--- config.mk ---
export PLATFORM = asap7
export DESIGN_NAME = dcache_port_arbiter
export DESIGN_NICKNAME = d
export VERILOG_FILES = /design/src/rtl/dcache_port_arbiter_pkg.sv /design/src/rtl/rr_arbiter.sv /design/src/rtl/dcache_port_arbiter.sv
export SDC_FILE = /design/constraint.sdc
export NUM_CORES = 1
export LEC_CHECK = 0
export BUFFER_PORTS_ARGS = -buffer_cell BUFx2_ASAP7_75t_R
export CORE_AREA = 1 1 10 10.2
export CORNER = TC
export DETAILED_ROUTE_END_ITERATION = 12
export DIE_AREA = 0 0 11 11.2
export HOLD_SLACK_MARGIN = 12.0
export PLACE_DENSITY = 0.8
export SETUP_SLACK_MARGIN = 2.0
export SLEW_MARGIN = 25
export SYNTH_ARGS = -nofsm -noshare
export SYNTH_HDL_FRONTEND = slang
export SYNTH_SLANG_ARGS = --single-unit
--- constraint.sdc ---
# times in ps, capacitances in fF
create_clock -name clk_i -period 645 [get_ports clk_i]
set_clock_uncertainty 15 [all_clocks]
set_input_delay 32.25 -clock clk_i [delete_from_list [all_inputs] [get_ports clk_i]]
set_output_delay 32.25 -clock clk_i [all_outputs]
set_load 10 [all_outputs]
--- src/rtl/dcache_port_arbiter_pkg.sv ---
// Shared types for the D-cache port arbiter: request/response payloads and FSM states.
package dcache_port_arbiter_pkg;

  localparam int unsigned DCACHE_AW      = 32;
  localparam int unsigned DCACHE_DW      = 32;
  localparam int unsigned DCACHE_BEW     = DCACHE_DW / 8;
  localparam int unsigned DCARB_NREQ_MAX = 8;

  typedef struct packed {
    logic                  valid;
    logic                  ready;
    logic                  we;
    logic [DCACHE_BEW-1:0] be;
    logic [DCACHE_AW-1:0]  addr;
    logic [DCACHE_DW-1:0]  wdata;
  } dcache_req_t;

  typedef struct packed {
    logic                 valid;
    logic [DCACHE_DW-1:0] data;
  } dcache_res_t;

  typedef enum logic [1:0] {
    IDLE  = 2'd0,
    WAIT  = 2'd1,
    DRAIN = 2'd2
  } dcarb_state_e;

  // Owner-index width; a single requester still needs one bit.
  function automatic int unsigned dcarb_idw(input int unsigned n);
    return (n > 1) ? $clog2(n) : 1;
  endfunction

endpackage

--- src/rtl/rr_arbiter.sv ---
// Combinational find-first-from-pointer arbiter; shared by the D-cache port and I-cache refill paths.
module rr_arbiter #(
  parameter int unsigned NREQ = 2,
  parameter int unsigned IDW  = 1
) (
  input  logic [NREQ-1:0] i_req,
  input  logic [IDW-1:0]  i_ptr,
  output logic [NREQ-1:0] o_gnt,
  output logic [IDW-1:0]  o_idx,
  output logic            o_any
);

  int unsigned w_pos;

  // Scan ptr, ptr+1, ... wrapping at NREQ; first hit wins.
  always_comb begin
    o_gnt = '0;
    o_idx = '0;
    o_any = 1'b0;
    w_pos = 0;
    for (int unsigned k = 0; k < NREQ; k++) begin
      w_pos = (32'(i_ptr) + k) % NREQ;
      if (!o_any && i_req[w_pos]) begin
        o_any        = 1'b1;
        o_gnt[w_pos] = 1'b1;
        o_idx        = IDW'(w_pos);
      end
    end
  end

endmodule

--- src/rtl/dcache_port_arbiter.sv ---
// Shares one D-cache port among NREQ requesters with a single outstanding transaction.
// Optional owner lock (AMO pairs, PTW walks) is enabled by defining CERES_DCARB_LOCK_EN.
module dcache_port_arbiter
  import dcache_port_arbiter_pkg::*;
#(
  parameter int unsigned NREQ = 2,
  parameter int unsigned IDW  = dcarb_idw(NREQ)
) (
  input  logic            clk_i,
  input  logic            rst_i,
  input  logic            flush_i,
  input  dcache_req_t     req_i [NREQ],
`ifdef CERES_DCARB_LOCK_EN
  input  logic [NREQ-1:0] lock_i,
`endif
  output logic [NREQ-1:0] gnt_o,
  output dcache_res_t     res_o [NREQ],
  output dcache_req_t     dcache_req_o,
  input  dcache_res_t     dcache_res_i,
  output logic            busy_o,
  output logic [IDW-1:0]  owner_o
);

  dcarb_state_e    r_state, w_state_nxt;
  logic [IDW-1:0]  r_rr_ptr, w_rr_nxt;
  logic [IDW-1:0]  r_owner, w_owner_nxt;
  logic [NREQ-1:0] w_cand, w_gnt;
  logic [IDW-1:0]  w_idx;
  logic            w_any;
  logic            w_lock;

`ifdef CERES_DCARB_LOCK_EN
  logic r_lock, w_lock_nxt;
  assign w_lock = r_lock;
`else
  assign w_lock = 1'b0;
`endif

  // While locked only the previous owner is eligible.
  always_comb begin
    w_cand = '0;
    for (int unsigned i = 0; i < NREQ; i++) begin
      w_cand[i] = req_i[i].valid && (!w_lock || (IDW'(i) == r_owner));
    end
  end

  rr_arbiter #(
    .NREQ (NREQ),
    .IDW  (IDW)
  ) u_rr_arbiter (
    .i_req (w_cand),
    .i_ptr (r_rr_ptr),
    .o_gnt (w_gnt),
    .o_idx (w_idx),
    .o_any (w_any)
  );

  always_ff @(posedge clk_i or posedge rst_i) begin
    if (rst_i) begin
      r_state  <= IDLE;
      r_rr_ptr <= '0;
      r_owner  <= '0;
    end else begin
      r_state  <= w_state_nxt;
      r_rr_ptr <= w_rr_nxt;
      r_owner  <= w_owner_nxt;
    end
  end

`ifdef CERES_DCARB_LOCK_EN
  always_ff @(posedge clk_i or posedge rst_i) begin
    if (rst_i) begin
      r_lock <= 1'b0;
    end else begin
      r_lock <= w_lock_nxt;
    end
  end
`endif

  always_comb begin
    w_state_nxt  = r_state;
    w_rr_nxt     = r_rr_ptr;
    w_owner_nxt  = r_owner;
    gnt_o        = '0;
    dcache_req_o = '0;
    for (int unsigned j = 0; j < NREQ; j++) begin
      res_o[j] = '0;
    end
`ifdef CERES_DCARB_LOCK_EN
    w_lock_nxt = r_lock;
`endif

    unique case (r_state)
      IDLE: begin
        if (!flush_i && w_any) begin
          gnt_o              = w_gnt;
          dcache_req_o       = req_i[w_idx];
          dcache_req_o.valid = 1'b1;
          dcache_req_o.ready = 1'b1;
          w_owner_nxt        = w_idx;
          w_state_nxt        = WAIT;
          if (!w_lock) begin
            w_rr_nxt = IDW'((32'(w_idx) + 32'd1) % NREQ);
          end
`ifdef CERES_DCARB_LOCK_EN
          if (r_lock && !lock_i[w_idx]) begin
            w_lock_nxt = 1'b0;
          end
`endif
        end
      end
      WAIT: begin
        // A flush coinciding with the response drops it instead of routing.
        if (dcache_res_i.valid) begin
          w_state_nxt = IDLE;
          if (!flush_i) begin
            res_o[r_owner] = dcache_res_i;
`ifdef CERES_DCARB_LOCK_EN
            w_lock_nxt = lock_i[r_owner];
`endif
          end
        end else if (flush_i) begin
          w_state_nxt = DRAIN;
        end
      end
      DRAIN: begin
        if (dcache_res_i.valid) begin
          w_state_nxt = IDLE;
        end
      end
      default: begin
        w_state_nxt = IDLE;
      end
    endcase

`ifdef CERES_DCARB_LOCK_EN
    if (flush_i) begin
      w_lock_nxt = 1'b0;
    end
`endif
  end

  assign busy_o  = (r_state != IDLE);
  assign owner_o = r_owner;

  // A response with nothing in flight indicates a D-cache protocol error.
  a_no_spurious_res: assert property (
    @(posedge clk_i) disable iff (rst_i) (r_state == IDLE) |-> !dcache_res_i.valid
  );

endmodule

==> impl_metrics.yaml, run 1 <==
timing:
  period_needed_ps: 425
  slew_viol_final: 0
  rsz0062_at_grt: "false"
  relSlewSlack_pct: 27.3
  period_share_pct: 65.8
  fin_setup_tns_ps: 0
  max_freq_mhz: 2360
  setup_violations: 0
  hold_viol: 0
  tightest_slew_ps: 233
worst_setup_path:
  worst_ep_required_time_ps: 598
  r2r_setup_slack_ps: 366
  r2r-start: "r_state[0]$_DFFE_PP0P_"
  worstRegToRegCells: 3
  worstSetupPathType: "reg -> out"
  worst_setup_path_end_kind: "output port"
  start_kind: "register"
  cp.arrival_ps: 377
  worstPathMaxFanout: 70
  reg2reg_to: "r_rr_ptr$_DFFE_PP0P_"
detailed_routing:
  wl_m3_um: 496
  drc: 0
  drtIter0Drc: 121
  wl_m2_um: 330
  via_per_inst: 6.75
  wirelength_mm: 1.24
  final_antenna_net_count: 0
  routedWlPerCell_um: 2.24
  dr.pass1.iters: 4
  wl_m4_um: 249
  num_vias: 3742
synth:
  synthMostInstantiatedCell: "AO32x2"
  syn_area_um2: 21.4
  synth_top_cells_by_area: "AO32x2 42%, AND2x2 27%, DFFASRHQNx1 7.1%"
  ys_ff_latch: 4
  yosysTopAreaCell: "AO32x2"
  syn_avg_cell_area_um2: 0.112
  postSynth.asyncResetShare_pct: 100
  yosysUniqueCellTypes: 24
  ys_top_cells_by_count: "69 x AO32x2, 65 x AND2x2, 17 x BUFx2, 6 x BUFx6f, 6 x INVx1"
  yosys_warnings: 1
  synthCells: 191
  yosysSeqAreaShare_pct: 7.08
  netlist.area_leader.share_pct: 42.3
  synth-main-ff-cell: "DFFASRHQNx1"
floorplanning:
  rows: 33
  io_pins: 319
  core_area_um2: 79.9
  dieArea_um2: 123
  die_y_um: 11.2
  start_util_pct: 26.8
  die_w_um: 11
place:
  gp_congestion: 0.610
  place_area_um2: 43.7
  dp.final_hpwl_mm: 1.06
  portBuffers: 316
worst_hold_path:
  holdPathStages: 3
  holdPathEnd: "r_state[1]$_DFFE_PP0P_"
  min_path_type: "in -> reg"
  holdCritStartpoint: "dcache_res_i[32]"
grt:
  grt_max_degree: 73
  grt_pass1_wl_mm: 1.79
  grt_util_all_layers_pct: 11.1
  overflow: 0
  grt_pass1_vias: 3611
clocking:
  cts.clk_slew.worst_paths_ps: 9
  clk_path_buf_depth: 2
  cts_made_buffers: 3
  cts_tree: "done"
  clockRootBuffer: "BUFx2"
  insertion_delay_ps: 34
  cts.htree.levels: 1
  cts_resized: 0
  cts_sinks: 4
cells_and_area:
  antennaDiodeCount: 0
  drive_above_1_share_pct: 94.7
  area_growth_pct: 106
  nets: 668
  fin_area_um2: 44.2
run_status:
  status: "complete, no violations"
power:
  leakage_nw: 48.5
  power_mw: 0.153
  vdd_drop_max_v: 0.000824
  power_density_nw_per_um2: 3470
job:
  cap_violations: 0
cells in the final DEF (no fill, tap or decap):
| cell | count |
|---|---|
| NAND2x1 | 3 |
| AND4x2 | 1 |
| OR4x1 | 1 |
| AOI21x1 | 1 |
| NOR2x1 | 2 |
| OR3x1 | 2 |
| INVx1 | 6 |
| NOR2x2 | 1 |
| INVx3 | 1 |
| AND2x2 | 65 |
| OA21x2 | 1 |
| DFFASRHQNx1 | 4 |
| TIEHIx1 | 4 |
| NAND2x2 | 1 |
| AOI22x1 | 1 |
| BUFx2 | 322 |
| AND5x2 | 1 |
| AO32x2 | 69 |
| AO22x1 | 1 |
| AND4x1 | 1 |
report_power, final:
part,total [mW],leakage (nW),internal (mW),switching [mW]
Sequential,0.0101,0.673,0.00804,0.00211
Combinational,0.136,47.6,0.0447,0.0909
Clock,0.00739,0.205,0.00466,0.00273
metal layers:
metal	vias up	GRT usage (%)	share of wire [%]
M1	1351	-	-
M2	1743	19.3	27
M3	459	19.6	40
M4	189	9.29	20
M5	0	7.42	13
M6	0	0	0
M7	-	0	0
cell families (layout without fill, tap and decap cells):
kind of cell           after synthesis  count (layout)  share of synthesized area, %
other                                1               4                         0.204
AOI/OAI and AO/OA                   73              73                          44.6
DFF                                  4               4                          7.08
buffers and inverters               35             329                          14.4
and+or+nand+nor                     78              78                          33.7
how the worst max path moves through the flow:
stage / start / end / slack, ps / cells after the start
after floorplan: r_state[0]$_DFFE_PP0P_ / dcache_req_o[70] / 320 / 4
final: r_state[0]$_DFFE_PP0P_ / dcache_req_o[33] / 220 / 3
after CTS: r_state[0]$_DFFE_PP0P_ / dcache_req_o[33] / 238 / 3
after detailed placement: r_state[0]$_DFFE_PP0P_ / dcache_req_o[33] / 276 / 3
after global placement: r_state[0]$_DFFE_PP0P_ / dcache_req_o[33] / 278 / 3
after global routing: r_state[0]$_DFFE_PP0P_ / dcache_req_o[33] / 220 / 3
state kept, by name (all words and copies together) (netlist names):
signal and count:
owner_o 1, r_rr_ptr 1, r_state 2
worst max-delay path, stage by stage, from the launching register on:
cell and delay, ps:
DFFASRHQNx1 83, AND5x2 117, AO32x2 68, BUFx2 40
stage by stage:
step                      std cells  utilization, %  hold WS, ps  worst slack [ps]
after floorplan                 194               -         4.70               320
after global placement          548            54.8         23.2               278
after detailed placement        548            54.8         24.4               276
after CTS                       554            55.3         14.2               238
after global routing            554            55.3         15.3               220
final                           554            55.3         14.2               220
what timing repair did:
item	4_1_cts	5_1_grt
hold endpoints to repair	5	0
hold buffers	3	0
setup buffers	0	0
final cells by class:
type                       count  area, um^2
clock buffer                   3       0.219
fill                         467        35.7
inverter                       7       0.335
multi-input combinational    151        16.8
sequential                     4        1.52
tap                           66        1.92
tie                            4       0.175
timing repair buffer         319        23.3
(Power assumes the default switching activity.)
==> run 2, diff against run 1 <==
--- a/config.mk
+++ b/config.mk
@@ -6,12 +6,12 @@
 export NUM_CORES = 1
 export LEC_CHECK = 0
 export BUFFER_PORTS_ARGS = -buffer_cell BUFx2_ASAP7_75t_R
-export CORE_AREA = 1 1 10 10.2
+export CORE_MARGIN = 1
+export CORE_UTILIZATION = 26
 export CORNER = TC
 export DETAILED_ROUTE_END_ITERATION = 12
-export DIE_AREA = 0 0 11 11.2
 export HOLD_SLACK_MARGIN = 12.0
-export PLACE_DENSITY = 0.8
+export PLACE_DENSITY = 0.81
 export SETUP_SLACK_MARGIN = 2.0
 export SLEW_MARGIN = 25
 export SYNTH_ARGS = -nofsm -noshare
==> constraint.sdc (replaced) <==
# times in ps, capacitances in fF
create_clock -name clk_i -period 390 [get_ports clk_i]
set_clock_uncertainty 15 [all_clocks]
set_input_delay 19.5 -clock clk_i [delete_from_list [all_inputs] [get_ports clk_i]]
set_output_delay 19.5 -clock clk_i [all_outputs]
set_load 10 [all_outputs]
==> impl_metrics.yaml, run 2 (synthesized netlist as in run 1, its figures left out) <==
detailed_routing:
  num_vias: 3754
  via_per_inst: 6.66
  final_antenna_net_count: 0
  routedWlPerCell_um: 2.22
  wirelength_mm: 1.25
  drtIter0Drc: 97
  dr.pass1.iters: 4
  drc: 0
cells_and_area:
  antennaDiodeCount: 0
  final_util_pct: 56.1
  num-fill-cells: 423
  layout_common_cells: "325 x BUFx2, 69 x AO32x2, 65 x AND2x2"
  nets: 678
  drive_above_1_share_pct: 94.8
  area_growth_pct: 111
  layout_commonest_cell: "BUFx2"
  fin_cells: 564
  largest_register_ff_count: 2
  top_register: "r_state"
worst_hold_path:
  holdPathEnd: "r_state[0]$_DFFE_PP0P_"
  min_path_type: "in -> reg"
  holdPathStages: 4
  holdCritStartpoint: "dcache_res_i[32]"
clocking:
  cts_sinks: 4
  insertion_delay_ps: 34
  cts.htree.levels: 1
  clk_path_buf_depth: 2
  cts_resized: 0
  cts.clk_slew.worst_paths_ps: 9
  cts_tree: "done"
  cts_setup_buffers: 0
  cts_made_buffers: 3
  clockRootBuffer: "BUFx2"
job:
  cap_violations: 0
timing:
  holdWs_ps: 16.1
  rsz0062_at_grt: "false"
  period_needed_ps: 360
  hold_viol: 0
  slew_viol_final: 0
  period_share_pct: 92.2
  relSlewSlack_pct: 65.6
  tightest_slew_ps: 110
  max_freq_mhz: 2780
  fin_setup_tns_ps: 0
  setup_violations: 0
place:
  place_inst: 555
  portBuffers: 316
  dp.final_hpwl_mm: 1.09
  gp_congestion: 0.579
grt:
  grt_max_degree: 51
  overflow: 0
  grt_util_all_layers_pct: 11.6
  grt_pass1_wl_mm: 1.85
  grt_pass1_vias: 3656
worst_setup_path:
  reg2reg_to: "r_rr_ptr$_DFFE_PP0P_"
  crit_chain: "AND5x2 -> BUFx3 -> AO32x2 -> BUFx2"
  worst_ep_required_time_ps: 356
  worstPathMaxFanout: 50
  worstSetupPathType: "reg -> out"
  crit_family: "buffers and inverters"
  start_kind: "register"
  cp.arrival_ps: 325
  slowest_stage: "DFFASRHQNx1"
  r2r_setup_slack_ps: 155
  max_stage_delay_ps: 84
  r2r-start: "r_rr_ptr$_DFFE_PP0P_"
  worstRegToRegCells: 3
  worst_setup_path_end_kind: "output port"
  path_buf_inv: 2
power:
  vdd_drop_max_v: 0.00118
  power_density_nw_per_um2: 5700
  leakage_nw: 49.8
run_status:
  status: "complete, no violations"
floorplanning:
  io_pins: 319
  rows: 33
  start_util_pct: 26.6
  dieArea_um2: 123
  die_y_um: 11.1
  core_area_um2: 80.4
  die_w_um: 11.1
-- run 2: cell types whose count changed in the layout (fill, tap and decap cells not counted) --
cell    previous run  this run
BUFx2            322       325
BUFx6f             0         1
BUFx3              0         6
-- run 2: cell type report --
type                       instances  area, um^2  area share [%]
tap                               66        1.92            4.27
sequential                         4        1.52            3.36
multi-input combinational        151        16.8            37.2
timing repair buffer             329        24.1            53.6
tie                                4       0.175           0.388
clock buffer                       3       0.219           0.485
inverter                           7       0.335           0.744
-- run 2: worst max path at each step --
stage	start	endpoint	slack [ps]	cells past startpoint
floorplan	r_state[0]$_DFFE_PP0P_	dcache_req_o[70]	78	4
global placement	r_state[0]$_DFFE_PP0P_	dcache_req_o[35]	77	4
detailed placement	r_state[0]$_DFFE_PP0P_	dcache_req_o[35]	74	4
CTS	r_state[0]$_DFFE_PP0P_	dcache_req_o[35]	37	4
global route	r_state[0]$_DFFE_PP0P_	dcache_req_o[35]	22	4
finish	r_state[0]$_DFFE_PP0P_	dcache_req_o[35]	30	4
-- run 2: report_power, final --
part	internal, mW	leakage, nW	switching [mW]	total [mW]
combinational	0.0760	48.9	0.151	0.227
clock	0.00773	0.205	0.00503	0.0128
sequential	0.0133	0.673	0.00360	0.0169
-- run 2: worst min-delay path, delay by kind of cell --
| kind | cells | cell delay (ps) |
|---|---|---|
| buffers and inverters | 2 | 33 |
| and+or+nand+nor | 2 | 25 |
-- run 2: routing by layer --
metal	global-route usage, %	vias up	wire length [um]
M7	0	-	0
M6	0	0	0
M5	7.58	0	156
M4	7.72	191	240
M3	20.6	461	508
M2	21.6	1731	347
M1	-	1371	-
-- run 2: per-stage QoR --
step           area [um^2]  setup slack (ps)  power, mW
2_1_floorplan         21.5              77.8      0.183
3_3_place_gp          44.4              77.4      0.241
3_5_place_dp          44.4              74.2      0.243
4_1_cts               45.1              36.6      0.257
5_1_grt               45.1              22.0      0.264
6_report              45.1              30.3      0.257
-- run 2: what timing repair did --
item / in CTS / in global routing
hold endpoints to repair: 6 / 0
hold buffers: 6 / 0
setup endpoints to repair: 0 / 0
==> run 3, diff against run 2 <==
--- a/config.mk
+++ b/config.mk
@@ -5,9 +5,10 @@
 export SDC_FILE = /design/constraint.sdc
 export NUM_CORES = 1
 export LEC_CHECK = 0
+export ABC_AREA = 1
 export BUFFER_PORTS_ARGS = -buffer_cell BUFx2_ASAP7_75t_R
 export CORE_MARGIN = 1
-export CORE_UTILIZATION = 26
+export CORE_UTILIZATION = 35
 export CORNER = TC
 export DETAILED_ROUTE_END_ITERATION = 12
 export HOLD_SLACK_MARGIN = 12.0
==> impl_metrics.yaml, run 3 <==
run_status:
  status: "complete, no violations"
power:
  power_frac_seq_pct: 4.4
  p_int_mw: 0.120
  power_density_nw_per_um2: 5510
  vdd_drop_max_v: 0.00238
  clock_power_share_pct: 5.2
  leakage_nw: 55.3
  combPwrFrac_pct: 90.4
  p_sw_share_pct: 66.5
  switchingPower_mw: 0.237
synth:
  postSynth.asyncResetShare_pct: 100
  synthCells: 360
  netlist.area_leader.share_pct: 27.4
  syn_area_um2: 40.4
  synth_top_cells_by_area: "NAND3x1 27%, AOI21x1 20%, AND4x1 16%"
  syn_avg_cell_area_um2: 0.112
  yosys_warnings: 1
  yosysUniqueCellTypes: 16
  ys_top_cells_by_count: "73 x NAND2x1, 69 x AOI21x1, 69 x NAND3x1, 64 x AND4x1, 39 x BUFx2"
  synthMostInstantiatedCell: "NAND2x1"
  yosysTopAreaCell: "NAND3x1"
  synth-main-ff-cell: "DFFASRHQNx1"
  ys_ff_latch: 4
  yosysSeqAreaShare_pct: 3.76
cells_and_area:
  layout_commonest_cell: "BUFx2"
  nets: 835
  drive_above_1_share_pct: 52.8
  area_growth_pct: 60.7
  largest_register_ff_count: 2
  fin_cells: 733
  final_util_pct: 57.6
  antennaDiodeCount: 0
  top_register: "r_state"
  layout_common_cells: "326 x BUFx2, 73 x NAND2x1, 69 x NAND3x1, 69 x AOI21x1, 64 x AND4x1"
worst_hold_path:
  min_path_type: "in -> reg"
  holdCritStartpoint: "req_i[141]"
detailed_routing:
  routedWlPerCell_um: 1.97
  wirelength_mm: 1.45
  drtIter0Drc: 62
  via_per_inst: 6.56
  drc: 0
  num_vias: 4811
  dr.pass1.iters: 4
  final_antenna_net_count: 0
place:
  place_inst: 717
  portBuffers: 316
  dp.final_hpwl_mm: 1.19
  gp_congestion: 0.572
clocking:
  clk_path_buf_depth: 2
  cts_setup_buffers: 0
  cts.htree.levels: 1
  cts_sinks: 4
  cts_tree: "done"
  cts_made_buffers: 3
  insertion_delay_ps: 44
  clockRootBuffer: "BUFx4"
  cts.clk_slew.worst_paths_ps: 10
floorplanning:
  dieArea_um2: 162
  start_util_pct: 35.8
  die_w_um: 12.7
  core_area_um2: 113
  io_pins: 319
  rows: 39
  die_y_um: 12.7
worst_setup_path:
  cp.arrival_ps: 342
  slowest_stage: "DFFASRHQNx1"
  r2r_setup_slack_ps: 138
  max_stage_delay_ps: 67
  worst_setup_path_end_kind: "output port"
  crit_chain: "NAND2x2 -> BUFx8 -> BUFx24 -> NAND3x1 -> AOI21x1 -> BUFx2"
  worstPathMaxFanout: 35
  start_kind: "register"
  r2r-start: "r_rr_ptr$_DFFE_PP0P_"
  worst_ep_required_time_ps: 356
  crit_start: "r_rr_ptr$_DFFE_PP0P_"
  worstSetupPathType: "reg -> out"
timing:
  hold_viol: 0
  tightest_slew_ps: 253
  max_freq_mhz: 2650
  fin_setup_tns_ps: 0
  period_share_pct: 96.6
  rsz0062_at_grt: "false"
  slew_viol_final: 0
  setup_violations: 0
  holdWs_ps: 17.2
  period_needed_ps: 377
  relSlewSlack_pct: 21.1
grt:
  grt_max_degree: 70
  grt_pass1_vias: 4757
  grt_pass1_wl_mm: 2.21
  overflow: 0
  grt_util_all_layers_pct: 10.1
job:
  cap_violations: 0
==> run 3: cell types whose count changed after synthesis, moves of 6 or more <==
cell	before	now
BUFx2	17	39
NAND2x1	3	73
AO32x2	69	0
AOI21x1	1	69
NAND3x1	0	69
NOR2x1	2	8
AND4x1	1	64
AND2x2	65	0
OAI21x1	0	6
==> run 3: stage by stage <==
stage	worst slack [ps]	power, mW	cell area [um^2]
finish	13.1	0.357	64.8
global route	10.7	0.369	64.8
CTS	33.9	0.349	64.0
detailed placement	82.7	0.328	62.9
global placement	89.2	0.324	62.9
floorplan	40.9	0.263	40.5
==> run 3: final cells by class <==
| type | instances | area [um^2] |
|---|---|---|
| tie cells | 4 | 0.175 |
| flip-flops and latches | 4 | 1.52 |
| well taps | 78 | 2.27 |
| clock buffers | 3 | 0.306 |
| fillers | 603 | 47.7 |
| inverters | 10 | 0.437 |
| repair buffers | 340 | 26.1 |
| multi-input cells | 294 | 34.1 |
==> run 3: kinds of logic (layout without fill, tap and decap cells) <==
kind of cell | count (synthesis) | after routing | share of synthesized area (%)
flops | 4 | 4 | 3.76
buf+inv | 61 | 353 | 11.7
compound gates | 75 | 75 | 21.7
other cells | 1 | 4 | 0.108
simple gates | 219 | 219 | 62.7
==> run 3: path summary, 6_finish.rpt <==
check                                              end  cells after the start
worst min-delay path               owner_o$_DFFE_PP0P_                      5
worst max-delay path                  dcache_req_o[67]                      6
min in group asynchronous       r_state[0]$_DFFE_PP0P_                      6
worst max register to register    r_rr_ptr$_DFFE_PP0P_                      5
worst min register to register     owner_o$_DFFE_PP0P_                      3
max in group asynchronous         r_rr_ptr$_DFFE_PP0P_                      6
==> run 3: power groups by stage <==
stage | clock [mW] | combinational (mW) | sequential, mW
2_1_floorplan | 0 | 0.246 | 0.0166
3_3_place_gp | 0 | 0.309 | 0.0158
3_5_place_dp | 0 | 0.312 | 0.0160
4_1_cts | 0.0183 | 0.315 | 0.0158
5_1_grt | 0.0196 | 0.334 | 0.0160
6_report | 0.0185 | 0.323 | 0.0158
==> run 3: layer usage <==
metal / track usage (%) / vias to the layer above / share of wire (%) / routed length [um]
M3: 18.8 / 450 / 43 / 623
M7: 0 / - / 0 / 0
M5: 4.72 / 0 / 8.4 / 122
M2: 18.3 / 2341 / 29 / 424
M6: 0 / 0 / 0 / 0
M1: - / 1879 / - / -
M4: 8.33 / 141 / 19 / 276
==> run 3: worst max-delay path, delay by kind of cell (launching register included) <==
family                 cells  cell delay [ps]
buffers and inverters      3              136
DFF                        1               67
and+or+nand+nor            2               41
AOI/OAI and AO/OA          1               18
==> run 3: repair_timing <==
action | CTS | global route
endpoints found under the hold margin | 8 | 0
hold buffers | 11 | 0
resized for setup | 0 | 1
endpoints found under the setup margin | 0 | 14
